$ cat src/rtl/regfile_wb_arbiter.sv
`default_nettype none
// -----------------------------------------------------------------------------
// regfile_wb_arbiter : register-file write-back arbiter (ALU vs buffered loads)
// with a pending-load scoreboard for decode hazards.            Rev 1.0
// -----------------------------------------------------------------------------
module regfile_wb_arbiter #(
  parameter int ADDR_WIDTH   = 5,
  parameter int DATA_WIDTH   = 32,
  parameter int FIFO_DEPTH   = 2,
  parameter int STARVE_LIMIT = 4
) (
  input  logic                          clk,
  input  logic                          rst_n,
  input  logic                          alu_wb_valid,
  input  logic [ADDR_WIDTH-1:0]         alu_wb_addr,
  input  logic [DATA_WIDTH-1:0]         alu_wb_data,
  output logic                          alu_wb_ready,
  input  logic                          ld_issue_valid,
  input  logic [ADDR_WIDTH-1:0]         ld_issue_addr,
  input  logic                          ld_rsp_valid,
  input  logic [ADDR_WIDTH-1:0]         ld_rsp_addr,
  input  logic [DATA_WIDTH-1:0]         ld_rsp_data,
  output logic                          ld_rsp_ready,
  output logic                          rf_wr_en,
  output logic [ADDR_WIDTH-1:0]         rf_wr_addr,
  output logic [DATA_WIDTH-1:0]         rf_wr_data,
  input  logic [ADDR_WIDTH-1:0]         rs1_addr,
  input  logic [ADDR_WIDTH-1:0]         rs2_addr,
  output logic                          rs1_busy,
  output logic                          rs2_busy,
  output logic [$clog2(FIFO_DEPTH):0]   fifo_count
);

  localparam int PTR_W = $clog2(FIFO_DEPTH);
  localparam int CNT_W = PTR_W + 1;
  localparam int STV_W = $clog2(STARVE_LIMIT + 1);
  localparam int NREG  = 1 << ADDR_WIDTH;

  logic [ADDR_WIDTH-1:0] fifo_addr_q [FIFO_DEPTH];
  logic [ADDR_WIDTH-1:0] fifo_addr_d [FIFO_DEPTH];
  logic [DATA_WIDTH-1:0] fifo_data_q [FIFO_DEPTH];
  logic [DATA_WIDTH-1:0] fifo_data_d [FIFO_DEPTH];
  logic [PTR_W-1:0]      wr_ptr_q, wr_ptr_d, rd_ptr_q, rd_ptr_d;
  logic [CNT_W-1:0]      count_q, count_d;
  logic [STV_W-1:0]      starve_q, starve_d;
  logic [NREG-1:0]       sb_q, sb_d;
  logic                  rf_wr_en_q, rf_wr_en_d;
  logic [ADDR_WIDTH-1:0] rf_wr_addr_q, rf_wr_addr_d;
  logic [DATA_WIDTH-1:0] rf_wr_data_q, rf_wr_data_d;

  logic                  fifo_nonempty, fifo_full, fifo_grant, alu_grant, push;
  logic [ADDR_WIDTH-1:0] head_addr;
  logic [DATA_WIDTH-1:0] head_data;

  // Arbitration looks only at registered FIFO state, so a response cannot bypass.
  assign fifo_nonempty = (count_q != '0);
  assign fifo_full     = (count_q == CNT_W'(FIFO_DEPTH));
  assign head_addr     = fifo_addr_q[rd_ptr_q];
  assign head_data     = fifo_data_q[rd_ptr_q];
  assign fifo_grant    = fifo_nonempty &&
                         (!alu_wb_valid || fifo_full || (starve_q == STV_W'(STARVE_LIMIT)));
  assign alu_grant     = alu_wb_valid && !fifo_grant;
  assign push          = ld_rsp_valid && ld_rsp_ready;

  assign alu_wb_ready  = alu_grant;
  assign ld_rsp_ready  = !fifo_full;
  assign fifo_count    = count_q;
  assign rs1_busy      = sb_q[rs1_addr];
  assign rs2_busy      = sb_q[rs2_addr];
  assign rf_wr_en      = rf_wr_en_q;
  assign rf_wr_addr    = rf_wr_addr_q;
  assign rf_wr_data    = rf_wr_data_q;

  always_comb begin
    fifo_addr_d = fifo_addr_q;
    fifo_data_d = fifo_data_q;
    wr_ptr_d    = wr_ptr_q;
    rd_ptr_d    = rd_ptr_q;
    if (push) begin
      fifo_addr_d[wr_ptr_q] = ld_rsp_addr;
      fifo_data_d[wr_ptr_q] = ld_rsp_data;
      wr_ptr_d              = wr_ptr_q + PTR_W'(1);
    end
    if (fifo_grant) begin
      rd_ptr_d = rd_ptr_q + PTR_W'(1);
    end
    count_d = count_q + CNT_W'(push) - CNT_W'(fifo_grant);
  end

  always_comb begin
    starve_d = starve_q;
    if (fifo_grant || !fifo_nonempty) begin
      starve_d = '0;
    end else if (alu_grant && (starve_q != STV_W'(STARVE_LIMIT))) begin
      starve_d = starve_q + STV_W'(1);
    end
  end

  // Clear before set so a same-cycle issue to the retiring register stays pending.
  always_comb begin
    sb_d = sb_q;
    if (fifo_grant) begin
      sb_d[head_addr] = 1'b0;
    end
    if (ld_issue_valid && (ld_issue_addr != '0)) begin
      sb_d[ld_issue_addr] = 1'b1;
    end
    sb_d[0] = 1'b0;
  end

  always_comb begin
    rf_wr_en_d   = 1'b0;
    rf_wr_addr_d = rf_wr_addr_q;
    rf_wr_data_d = rf_wr_data_q;
    if (fifo_grant) begin
      rf_wr_en_d   = (head_addr != '0);
      rf_wr_addr_d = head_addr;
      rf_wr_data_d = head_data;
    end else if (alu_grant) begin
      rf_wr_en_d   = (alu_wb_addr != '0);
      rf_wr_addr_d = alu_wb_addr;
      rf_wr_data_d = alu_wb_data;
    end
  end

  always_ff @(posedge clk or negedge rst_n) begin
    if (!rst_n) begin
      for (int i = 0; i < FIFO_DEPTH; i++) begin
        fifo_addr_q[i] <= '0;
        fifo_data_q[i] <= '0;
      end
      wr_ptr_q     <= '0;
      rd_ptr_q     <= '0;
      count_q      <= '0;
      starve_q     <= '0;
      sb_q         <= '0;
      rf_wr_en_q   <= 1'b0;
      rf_wr_addr_q <= '0;
      rf_wr_data_q <= '0;
    end else begin
      fifo_addr_q  <= fifo_addr_d;
      fifo_data_q  <= fifo_data_d;
      wr_ptr_q     <= wr_ptr_d;
      rd_ptr_q     <= rd_ptr_d;
      count_q      <= count_d;
      starve_q     <= starve_d;
      sb_q         <= sb_d;
      rf_wr_en_q   <= rf_wr_en_d;
      rf_wr_addr_q <= rf_wr_addr_d;
      rf_wr_data_q <= rf_wr_data_d;
    end
  end

endmodule
`default_nettype wire

$ cat config.mk
export PLATFORM = ihp-sg13g2
export DESIGN_NAME = regfile_wb_arbiter
export DESIGN_NICKNAME = d
export VERILOG_FILES = /design/src/rtl/regfile_wb_arbiter.sv
export SDC_FILE = /design/constraint.sdc
export NUM_CORES = 1
export LEC_CHECK = 0
export ABC_AREA = 1
export BUFFER_PORTS_ARGS = -buffer_cell sg13g2_buf_2
export CORE_MARGIN = 25
export CORE_UTILIZATION = 50
export CTS_BUF_LIST = sg13g2_buf_4 sg13g2_buf_8
export CTS_CLUSTER_DIAMETER = 150
export DETAILED_ROUTE_END_ITERATION = 16
export GPL_TIMING_DRIVEN = 0
export PLACE_DENSITY = 0.8
export SLEW_MARGIN = 20
export SYNTH_ARGS = -nofsm -noshare
export SYNTH_HDL_FRONTEND = slang
export SYNTH_SLANG_ARGS = --single-unit
$ cat constraint.sdc
create_clock -name clk -period 1.2 [get_ports clk]
set_input_delay 0.24 -clock clk [delete_from_list [all_inputs] [get_ports clk]]
set_output_delay 0.24 -clock clk [all_outputs]
set_load 0.02 [all_outputs]
==> results of run 1 <==
[critical path, delay by kind of cell (launching register included)]
kind	cells	cell delay, ps
buffers and inverters	1	90
flip-flops	1	220
AND/OR/NAND/NOR	7	480
[worst paths after layout]
kind / cells past startpoint / slack [ps] / endpoint
max: 8 / -120 / rs2_busy
min: 3 / 130 / fifo_data_q[48]
max reg2reg: 12 / -90 / sb_q[9]
min reg2reg: 2 / 280 / rf_wr_data[8]
max in group asynchronous: 6 / 30 / fifo_data_q[39]
min in group asynchronous: 3 / 450 / starve_q[2]
[routing by layer]
metal | routed length (um) | vias up | GRT usage [%]
Metal2 | 19900 | 3887 | 23.9
Metal4 | 3360 | 6 | 0.120
Metal5 | 35 | - | 0
Metal3 | 16700 | 474 | 15.4
Metal1 | - | 3842 | -
[registers in the layout, summed over array words and instances (netlist names)]
name / flops
sb_q: 31
fifo_addr_q: 10
fifo_data_q: 64
starve_q: 3
rf_wr_addr: 5
wr_ptr_q: 1
fifo_count: 2
rf_wr_en: 1
rf_wr_data: 32
rd_ptr_q: 1
[logic make-up (layout without fill, tap and decap cells)]
| logic type | count (synthesis) | in the layout |
|---|---|---|
| compound gates | 204 | 204 |
| xor+xnor | 5 | 5 |
| buf+inv | 141 | 450 |
| flops | 150 | 150 |
| simple gates | 464 | 464 |
[per-stage QoR]
step / power [mW] / worst slack [ps] / hold slack (ps) / instances / TNS (ps)
2_1_floorplan: 15.0 / 23.4 / 257 / 964 / 0
3_3_place_gp: 17.0 / -1110 / 267 / 1095 / -160380
3_5_place_dp: 17.6 / -496 / 278 / 1169 / -54680
4_1_cts: 23.6 / -125 / 107 / 1251 / -414
5_1_grt: 27.9 / -211 / 97.5 / 1273 / -8680
6_report: 26.9 / -123 / 127 / 1273 / -1660
[cell type report]
cell class	instances	area (um^2)
Inverter	85	528
Multi-Input combinational cell	673	6110
Fill cell	1103	7210
Timing Repair Buffer	252	3360
Buffer	54	1110
Sequential cell	150	7380
Clock inverter	10	54.4
Clock buffer	49	1160
[cells in the final DEF, fill, tap and decap left out, types with 42 or more instances in the layout]
cell type / instances
buf_1: 57
buf_2: 161
buf_8: 96
dfrbpq_1: 133
inv_1: 71
nand2_1: 223
nand2_2: 42
nand2b_1: 46
nand3_1: 52
nor2_2: 43
o21ai_1: 163
[power groups by stage]
stage | combinational (mW) | clock [mW] | sequential (mW)
after floorplan | 3.96 | 0 | 11.0
after global placement | 6.17 | 0 | 10.9
after detailed placement | 6.71 | 0 | 10.9
after CTS | 8.18 | 4.59 | 10.9
after global routing | 11.9 | 4.87 | 11.2
final | 11.2 | 4.65 | 11.0
[timing repair]
item                       4_1_cts  5_1_grt
hold buffers                     0        0
pin swaps                       23       63
setup endpoints to repair      169      146
gates resized for setup        182      231
setup buffers                   25       25
==> qor.csv, run 1 <==
stage,metric,value,unit
run_status,status,"complete, but fails checks",
run_status,violated checks,"fanout limit, setup timing",
critical_path,max incr delay on CP,220,ps
critical_path,crit-path cells,nand2_1 > nand3_1 > nand3_1 > nand2_1 > nand2_1 > nand2_2 > nor2b_2 > buf_8,
critical_path,reg2reg start,starve_q[0],
route,starting DRC count in detailed routing,610,
timing,fin crit share,110,%
critical_path,critical path required time,960,ps
power,Clk network pwr share,17.3,%
power,switching pwr,8.16,mW
route,drt total wl,40.0,mm
timing,Slew Limit Headroom,80.9,%
power,combinational share of power,41.6,%
power,Max IR drop VDD,38.9,mV
timing,unrepaired setup endpoints after global routing,true,
timing,Worst-Margin Slew,478,ps
critical_path,CP endpoint kind,output pin,
critical_path,CP most frequent cell,nand2_1,
timing,max-fanout violation count,1,
synth,Area contributors post-synth,"dfrbpq_1 (53%), nand2_1 (14%), o21ai_1 (11%)",
clock_network,CTS root buf,buf_8,
clock_network,Clock Sinks,150,
layout,Nets,1359,
route,Post-DRT Antenna Nets,0,
power,P_leak,650,nW
global_route,global-route usage over all layers,9.63,%
clock_network,Worst-Skew Late Latency,310,ps
synth,post-synthesis cell type count,23,
floorplanning,row count,43,
synth,cell area after synthesis,0.0139,mm^2
min_path,hold path start,ld_rsp_data[16],
synth,Mean Syn Cell Area,14.4,um^2
synth,biggest area consumer among synthesized cells,dfrbpq_1,
placed_design,I/O Buffers,131,
timing,Peak Freq,756,MHz
layout,utilization after layout,73.2,%
synth,post-synthesis register bit count,150,
clock_network,number of buffers created by CTS,49,
synth,xor/xnor share of the synthesized area,0.524,%
timing,setup slack after layout,-123,ps
synth,"top cells by count, synth","nand2_1 (263), o21ai_1 (163), dfrbpq_1 (150), inv_1 (84), nor2_1 (62)",
floorplanning,I/O pins,138,
floorplanning,Taps Inserted,0,
critical_path,WP data arrival,1080,ps
floorplanning,initial core utilization,51.5,%
route,DRT Pass-1 Iters,4,
global_route,first-pass GRT wire length,52.3,mm
global_route,Overflow after GRT,0,
synth,share of the synthesized area in the top cell type,53.0,%
synth,Yosys Warn Count,1,
synth,most frequent cell after synthesis,nand2_1,
critical_path,kind of critical path,flop to output pin,
clock_network,# H-tree levels,5,
clock_network,"Reg clk slew, reported paths",30,ps
power,sequential power share,41.1,%
placed_design,Placer Congestion,0.535,
global_route,vias in the first global route,7570,
critical_path,start point of the critical path,sb_q[20],
timing,Max Slew Vio Count,0,
critical_path,Worst setup SP type,flop,
flow_run,max-cap violation count,0,
placed_design,Post-DP HPWL,26.4,mm
critical_path,Crit Path Max Fanout,3,
synth,mux cell area share after synthesis,0,%
timing,final worst path period need,1320,ps
route,Vias,8209,
layout,synthesis-to-layout area growth,42.2,%
synth,"Top FF cell, synth",dfrbpq_1,
layout,fin area,0.0197,mm^2
power,Sw Ratio,30.4,%
synth,Simple-Gate Fraction of Synth Area,26.4,%
min_path,worst hold path class,primary input to flop,
floorplanning,core footprint,0.0269,mm^2
synth,sequential fraction of the synthesis area,53.0,%
synth,largest family of logic cells by synthesized area,simple AND/OR/NAND/NOR gates,
clock_network,Clock Path Buffers,3,
power,P_int,18.7,mW
timing,"Setup violations, final",56,
timing,"Hold Vio Cnt, Final",0,
critical_path,"Slowest-stage cell, CP",dfrbpq_1,
global_route,initial antenna violation count,0,
synth,Mapped Cells,964,
layout,fraction of layout cells with a size suffix above 1,36.8,%
floorplanning,die height,216,um
timing,Clock Skew,9.66,ps
clock_network,CTS tree,done,
power,pwr dens,1360,mW/mm^2
floorplanning,die width,216,um
route,drt via density,6.45,
route,drt wl/cell,31.4,um
global_route,largest net degree at the start of global routing,17,
layout,number of inserted diodes,0,
synth,Mapped Nets,1058,
synth,post-synthesis compound-gate area fraction,13.4,%
placed_design,dpl cell area,0.0156,mm^2
floorplanning,die area,0.0469,mm^2
route,DRC,0,
No activity file was read; power rests on OpenSTA's default activity.
==> inputs of run 2 (changes only) <==
--- a/config.mk
+++ b/config.mk
@@ -7,9 +7,8 @@
 export LEC_CHECK = 0
 export ABC_AREA = 1
 export BUFFER_PORTS_ARGS = -buffer_cell sg13g2_buf_2
-export CORE_MARGIN = 25
 export CORE_UTILIZATION = 50
-export CTS_BUF_LIST = sg13g2_buf_4 sg13g2_buf_8
+export CTS_BUF_LIST = sg13g2_buf_8
 export CTS_CLUSTER_DIAMETER = 150
 export DETAILED_ROUTE_END_ITERATION = 16
 export GPL_TIMING_DRIVEN = 0
==> qor.csv, run 2 (same netlist as run 1, synthesis figures left out) <==
stage,metric,value,unit,change
route,Post-DRT Antenna Nets,0,,unchanged
layout,Largest Register,fifo_data_q,,unchanged
route,DRC,0,,unchanged
critical_path,reg2reg start,starve_q[1],,was starve_q[0]
clock_network,"Reg clk slew, reported paths",30,ps,about the same
power,pwr dens,1350,mW/mm^2,was 1360 mW/mm^2
timing,"Hold Vio Cnt, Final",0,,unchanged
timing,Worst-Margin Slew,501,ps,was 478 ps
layout,"non-filler cells, final",1286,,"was 1,273"
critical_path,Reg2Reg Depth,11,,was 12
timing,fin crit share,111,%,was 110%
clock_network,Worst-Skew Late Latency,300,ps,was 310 ps
layout,"commonest non-fill, non-tap cell in the layout",nand2_1,,unchanged
power,total power,25.0,mW,was 26.9 mW
global_route,initial antenna violation count,0,,unchanged
route,drt total wl,36.4,mm,was 40.0 mm
timing,final worst path period need,1340,ps,was 1320 ps
clock_network,number of buffers created by CTS,49,,unchanged
timing,Slew Limit Headroom,80.0,%,was 80.9%
critical_path,"Slowest-stage cell, CP",nand3_1,,was dfrbpq_1
placed_design,placed cell count,1169,,unchanged
power,P_int,17.5,mW,was 18.7 mW
placed_design,I/O Buffers,131,,unchanged
layout,"commonest cells after routing, fill and taps aside","nand2_1 (244), buf_2 (168), o21ai_1 (163), dfrbpq_1 (133), buf_8 (88)",,"was nand2_1 (223), o21ai_1 (163), buf_2 (161), dfrbpq_1 (133), buf_8 (96)"
floorplanning,core footprint,0.0270,mm^2,was 0.0269 mm^2
route,starting DRC count in detailed routing,604,,was 610
critical_path,crit path buf inv count,4,,was 1
layout,Reg area,0.00738,mm^2,unchanged
route,DRT Pass-1 Iters,4,,unchanged
floorplanning,Taps Inserted,0,,unchanged
layout,fin area,0.0186,mm^2,was 0.0197 mm^2
global_route,first-pass GRT wire length,52.0,mm,was 52.3 mm
min_path,hold path cells,3,,unchanged
global_route,Overflow after GRT,0,,unchanged
power,switching pwr,7.51,mW,was 8.16 mW
clock_network,Clock Path Buffers,3,,unchanged
critical_path,reg2reg end,sb_q[15],,was sb_q[9]
floorplanning,row count,43,,unchanged
timing,Peak Freq,748,MHz,was 756 MHz
critical_path,crit-path cells,buf_2 > buf_2 > buf_4 > nor2b_1 > nand2_1 > nand3_1 > nand3_1 > nand2_2 > nand2_2 > nand2_2 > buf_8,,was nand2_1 > nand3_1 > nand3_1 > nand2_1 > nand2_1 > nand2_2 > nor2b_2 > buf_8
timing,Clock Skew,9.43,ps,was 9.66 ps
critical_path,CP endpoint kind,output pin,,unchanged
timing,"Setup violations, final",19,,was 56
timing,Max Slew Vio Count,0,,unchanged
placed_design,Post-DP HPWL,25.1,mm,was 26.4 mm
critical_path,CP most frequent cell,nand2_2,,was nand2_1
layout,fill cell count,1189,,"was 1,103"
critical_path,Worst setup SP type,primary input,,was flop
route,drt wl/cell,28.3,um,was 31.4 um
floorplanning,die width,201,um,was 216 um
critical_path,kind of critical path,primary input to output pin,,was flop to output pin
layout,synthesis-to-layout area growth,34.2,%,was 42.2%
power,sequential power share,44.0,%,was 41.1%
critical_path,Stages on worst setup path,11,,was 8
power,Max IR drop VDD,17.6,mV,was 38.9 mV
min_path,hold endpoint,fifo_data_q[27],,was fifo_data_q[48]
floorplanning,initial core utilization,51.3,%,was 51.5%
critical_path,critical path required time,960,ps,about the same
floorplanning,die height,201,um,was 216 um
clock_network,Post-CTS Hold Buffers,0,,unchanged
flow_run,max-cap violation count,0,,unchanged
layout,Nets,1372,,"was 1,359"
floorplanning,I/O pins,138,,unchanged
layout,max reg flops,64,,unchanged
critical_path,WP data arrival,1100,ps,was 1080 ps
layout,number of inserted diodes,0,,unchanged
clock_network,Clock Sinks,150,,unchanged
global_route,global-route usage over all layers,11.2,%,was 9.63%
layout,fraction of layout cells with a size suffix above 1,30.1,%,was 36.8%
power,combinational share of power,37.6,%,was 41.6%
floorplanning,die area,0.0406,mm^2,was 0.0469 mm^2
global_route,largest net degree at the start of global routing,17,,unchanged
min_path,worst hold path class,primary input to flop,,unchanged
critical_path,crit-path leading delay family,simple AND/OR/NAND/NOR gates,,unchanged
layout,multi-input logic area,0.00585,mm^2,was 0.00611 mm^2
critical_path,Crit Path Max Fanout,8,,was 3
power,P_leak,695,nW,was 650 nW
clock_network,CTS tree,done,,unchanged
placed_design,Placer Congestion,0.542,,was 0.535
route,Vias,7954,,"was 8,209"
run_status,violated checks,"fanout limit, setup timing",,unchanged
timing,max-fanout violation count,1,,unchanged
clock_network,CTS root buf,buf_8,,unchanged
global_route,vias in the first global route,7604,,"was 7,570"
power,Clk network pwr share,18.4,%,was 17.3%
run_status,status,"complete, but fails checks",,unchanged
route,drt via density,6.19,,was 6.45
placed_design,dpl cell area,0.0156,mm^2,unchanged
min_path,hold path start,ld_rsp_data[27],,was ld_rsp_data[16]
clock_network,# H-tree levels,5,,unchanged
critical_path,max incr delay on CP,120,ps,was 220 ps
timing,setup slack after layout,-136,ps,was -123 ps
power,Sw Ratio,30.0,%,was 30.4%
timing,unrepaired setup endpoints after global routing,true,,unchanged
critical_path,FF-to-FF setup slack,-80,ps,was -90 ps
-- run 2: cell types whose count changed in the layout (fill, tap and decap cells not counted), sizes merged --
| cell | previous run | this run |
|---|---|---|
| buf | 355 | 368 |
-- run 2: cell type report --
class	count	share of cell area, %
multi-input combinational	673	31.4
buffer	55	3.76
sequential	150	39.7
clock inverter	10	0.293
timing repair buffer	264	15.8
clock buffer	49	6.22
inverter	85	2.77
-- run 2: worst max-delay path by stage --
stage,startpoint,to
final,rs1_addr[1],rs1_busy
after global routing,sb_q[15],rs2_busy
after CTS,sb_q[2],rs2_busy
after detailed placement,rd_ptr_q,rf_wr_data[30]
after global placement,rst_n,sb_q[19]
after floorplan,rs1_addr[2],rs1_busy
-- run 2: worst reg2reg max path, stage delays in order (launching register included) --
cell and delay, ps:
dfrbpq_2 190, nor2_2 80, nand2_2 50, nand3_1 80, buf_2 110, buf_8 80, nand3_1 110, buf_2 130
buf_8 90, buf_16 80, nor3_2 110, o21ai_1 80
-- run 2: metrics by stage --
| step | TNS, ps | hold WS (ps) | setup slack [ps] | utilization (%) |
|---|---|---|---|---|
| 3_3_place_gp | -156410 | 267 | -1090 | 55.7 |
| 4_1_cts | -239 | 110 | -116 | 65.7 |
| 5_1_grt | -3370 | 79.3 | -246 | 68.9 |
| 3_5_place_dp | -48960 | 279 | -430 | 57.7 |
| 6_report | -853 | 129 | -136 | 68.9 |
| 2_1_floorplan | 0 | 257 | 23.4 | - |
-- run 2: timing repair --
action                     4_1_cts  5_1_grt
setup buffers                   33       30
gates resized for setup        162      106
setup endpoints to repair      142      162
pin swaps                       18       30
hold endpoints to repair         0        0
-- run 2: routing by layer --
| layer | vias to the layer above | part of all wire, % | wire [um] | global-route usage [%] |
|---|---|---|---|---|
| Metal1 | 3857 | - | - | - |
| Metal2 | 3695 | 49 | 18000 | 27.6 |
| Metal3 | 396 | 42 | 15300 | 17.4 |
| Metal4 | 6 | 8.4 | 3040 | 1.08 |
| Metal5 | - | 0.15 | 56 | 0 |
-- run 2: power by group through the flow --
stage               clock network [mW]  registers, mW  logic (mW)
detailed placement                   0           10.9        6.60
CTS                               4.59           10.9        7.79
global route                      4.84           11.1        10.1
floorplan                            0           11.0        3.96
finish                            4.61           11.0        9.41
global placement                     0           10.9        6.10
==> inputs of run 3 (changes only) <==
--- a/config.mk
+++ b/config.mk
@@ -7,12 +7,12 @@
 export LEC_CHECK = 0
 export ABC_AREA = 1
 export BUFFER_PORTS_ARGS = -buffer_cell sg13g2_buf_2
-export CORE_UTILIZATION = 50
+export CORE_UTILIZATION = 55
 export CTS_BUF_LIST = sg13g2_buf_8
 export CTS_CLUSTER_DIAMETER = 150
 export DETAILED_ROUTE_END_ITERATION = 16
 export GPL_TIMING_DRIVEN = 0
-export PLACE_DENSITY = 0.8
+export PLACE_DENSITY = 0.86
 export SLEW_MARGIN = 20
 export SYNTH_ARGS = -nofsm -noshare
 export SYNTH_HDL_FRONTEND = slang
==> qor.csv, run 3 (same netlist as run 1, synthesis figures left out) <==
stage,metric,value,unit,change
route,WL Metal4,4.77,mm,was 3.04 mm
clock_network,# H-tree levels,5,,unchanged
timing,unrepaired setup endpoints after global routing,true,,unchanged
route,Post-DRT Antenna Nets,0,,unchanged
critical_path,WP data arrival,1090,ps,was 1100 ps
critical_path,FF-to-FF setup slack,-60,ps,was -80 ps
global_route,global route hottest layer,Metal2,,unchanged
timing,Slew Limit Headroom,76.5,%,was 80.0%
clock_network,Clock Sinks,150,,unchanged
global_route,first-pass GRT wire length,54.4,mm,was 52.0 mm
min_path,hold endpoint,fifo_data_q[15],,was fifo_data_q[27]
critical_path,kind of critical path,flop to output pin,,was primary input to output pin
critical_path,start point of the critical path,sb_q[6],,was rs1_addr[1]
clock_network,Worst-Skew Late Latency,310,ps,was 300 ps
layout,Nets,1357,,"was 1,372"
run_status,violated checks,"fanout limit, setup timing",,unchanged
layout,number of inserted diodes,0,,unchanged
global_route,GR Layer Usage Metal4,1.49,%,was 1.08%
global_route,initial antenna violation count,0,,unchanged
global_route,Overflow after GRT,0,,unchanged
global_route,Metal2 Track Usage GR,32.6,%,was 27.6%
route,drt total wl,40.0,mm,was 36.4 mm
min_path,hold path start,ld_rsp_data[15],,was ld_rsp_data[27]
floorplanning,initial core utilization,56.4,%,was 51.3%
clock_network,number of buffers created by CTS,49,,unchanged
timing,Peak Freq,749,MHz,was 748 MHz
layout,synthesis-to-layout area growth,32.9,%,was 34.2%
timing,Clock Skew,10.1,ps,was 9.43 ps
power,total power,25.3,mW,was 25.0 mW
critical_path,Worst setup SP type,flop,,was primary input
layout,fill cell count,938,,"was 1,189"
clock_network,Post-CTS Hold Buffers,0,,unchanged
power,P_leak,561,nW,was 695 nW
run_status,status,"complete, but fails checks",,unchanged
global_route,global-route usage over all layers,12.7,%,was 11.2%
critical_path,Crit Path Max Fanout,3,,was 8
flow_run,max-cap violation count,0,,unchanged
floorplanning,row count,41,,was 43
route,drt via density,6.64,,was 6.19
route,Metal2 Wirelength,19.2,mm,was 18.0 mm
layout,fraction of layout cells with a size suffix above 1,30.0,%,was 30.1%
timing,Max Slew Vio Count,0,,unchanged
power,Max IR drop VDD,19.8,mV,was 17.6 mV
critical_path,critical path required time,960,ps,about the same
route,starting DRC count in detailed routing,749,,was 604
placed_design,placed cell count,1170,,"was 1,169"
clock_network,CTS root buf,buf_8,,unchanged
timing,fin crit share,111,%,about the same
timing,setup slack after layout,-134,ps,was -136 ps
global_route,vias in the first global route,7647,,"was 7,604"
placed_design,I/O Buffers,131,,unchanged
layout,max reg flops,64,,unchanged
timing,max-fanout violation count,1,,unchanged
placed_design,Post-DP HPWL,25.2,mm,was 25.1 mm
global_route,GRT Metal3 Usage,18.4,%,was 17.4%
floorplanning,die width,194,um,was 201 um
layout,"commonest cells after routing, fill and taps aside","nand2_1 (247), o21ai_1 (163), buf_2 (159), dfrbpq_1 (131), buf_8 (90)",,"was nand2_1 (244), buf_2 (168), o21ai_1 (163), dfrbpq_1 (133), buf_8 (88)"
layout,Largest Register,fifo_data_q,,unchanged
critical_path,CP endpoint kind,output pin,,unchanged
route,drt wl/cell,31.5,um,was 28.3 um
clock_network,"Reg clk slew, reported paths",30,ps,about the same
min_path,worst hold path class,primary input to flop,,unchanged
route,Vias,8440,,"was 7,954"
layout,utilization after layout,75.0,%,was 68.9%
floorplanning,die area,0.0375,mm^2,was 0.0406 mm^2
floorplanning,I/O pins,138,,unchanged
route,DRC,0,,unchanged
floorplanning,die height,194,um,was 201 um
critical_path,Reg2Reg Depth,9,,was 11
global_route,largest net degree at the start of global routing,17,,unchanged
timing,final worst path period need,1330,ps,was 1340 ps
placed_design,Placer Congestion,0.545,,was 0.542
floorplanning,core footprint,0.0245,mm^2,was 0.0270 mm^2
floorplanning,Taps Inserted,0,,unchanged
min_path,hold path cells,3,,unchanged
critical_path,reg2reg end,rf_wr_data[2],,was sb_q[15]
critical_path,reg2reg start,fifo_count[0],,was starve_q[1]
layout,"commonest non-fill, non-tap cell in the layout",nand2_1,,unchanged
clock_network,CTS tree,done,,unchanged
layout,"non-filler cells, final",1271,,"was 1,286"
timing,"Hold Vio Cnt, Final",0,,unchanged
timing,Min Hold Slack,126,ps,was 129 ps
timing,Worst-Margin Slew,590,ps,was 501 ps
timing,"Setup violations, final",18,,was 19
clock_network,Clock Path Buffers,3,,unchanged
route,Metal3 Wirelength,16.0,mm,was 15.3 mm
route,DRT Pass-1 Iters,4,,unchanged
power,pwr dens,1370,mW/mm^2,was 1350 mW/mm^2
-- run 3: routing by layer --
layer   up-vias  share of wire [%]
Metal4       21                 12
Metal1     3828                  -
Metal5        -               0.20
Metal2     3914                 48
Metal3      677                 40
-- run 3: power breakdown --
| group | internal, mW | switching, mW |
|---|---|---|
| registers | 10.1 | 0.969 |
| logic | 4.18 | 5.28 |
| clock network | 3.01 | 1.68 |
-- run 3: cell type report --
type | instances | area, um^2 | area share, %
repair buffers | 250 | 2760 | 15.0
clock inverters | 10 | 54.4 | 0.295
plain buffers | 54 | 706 | 3.83
flip-flops and latches | 150 | 7380 | 40.1
clock buffers | 49 | 1160 | 6.27
inverters | 85 | 530 | 2.88
multi-input cells | 673 | 5830 | 31.7
-- run 3: timing repair --
action	in CTS	in global routing
pin swaps	17	36
endpoints found under the setup margin	144	127
resized for setup	162	106
setup buffers	15	30
-- run 3: worst max-delay path, stage by stage (launching register included) --
cell	delay (ps)
dfrbpq_1	190
inv_2	60
o21ai_1	100
a21oi_1	80
nor2_1	60
nand2_1	50
nand2_1	50
nand2_1	50
nand2_1	40
buf_2	100
-- run 3: how the worst max path moves through the flow --
stage                           endpoint  slack [ps]  cells past startpoint
after CTS                       rs2_busy        -110                     10
after global routing            rs1_busy        -230                      9
final                           rs1_busy        -130                      9
after detailed placement  rf_wr_data[30]        -450                     10
after floorplan                 rs1_busy          20                      9
after global placement          sb_q[21]       -1050                      1
-- run 3: metrics by stage --
step	setup WS [ps]	cell area [um^2]	TNS (ps)
2_1_floorplan	23.4	13900	0
5_1_grt	-234	18400	-3510
6_report	-134	18400	-625
3_3_place_gp	-1050	15000	-149400
3_5_place_dp	-454	15600	-41020
4_1_cts	-114	17600	-254
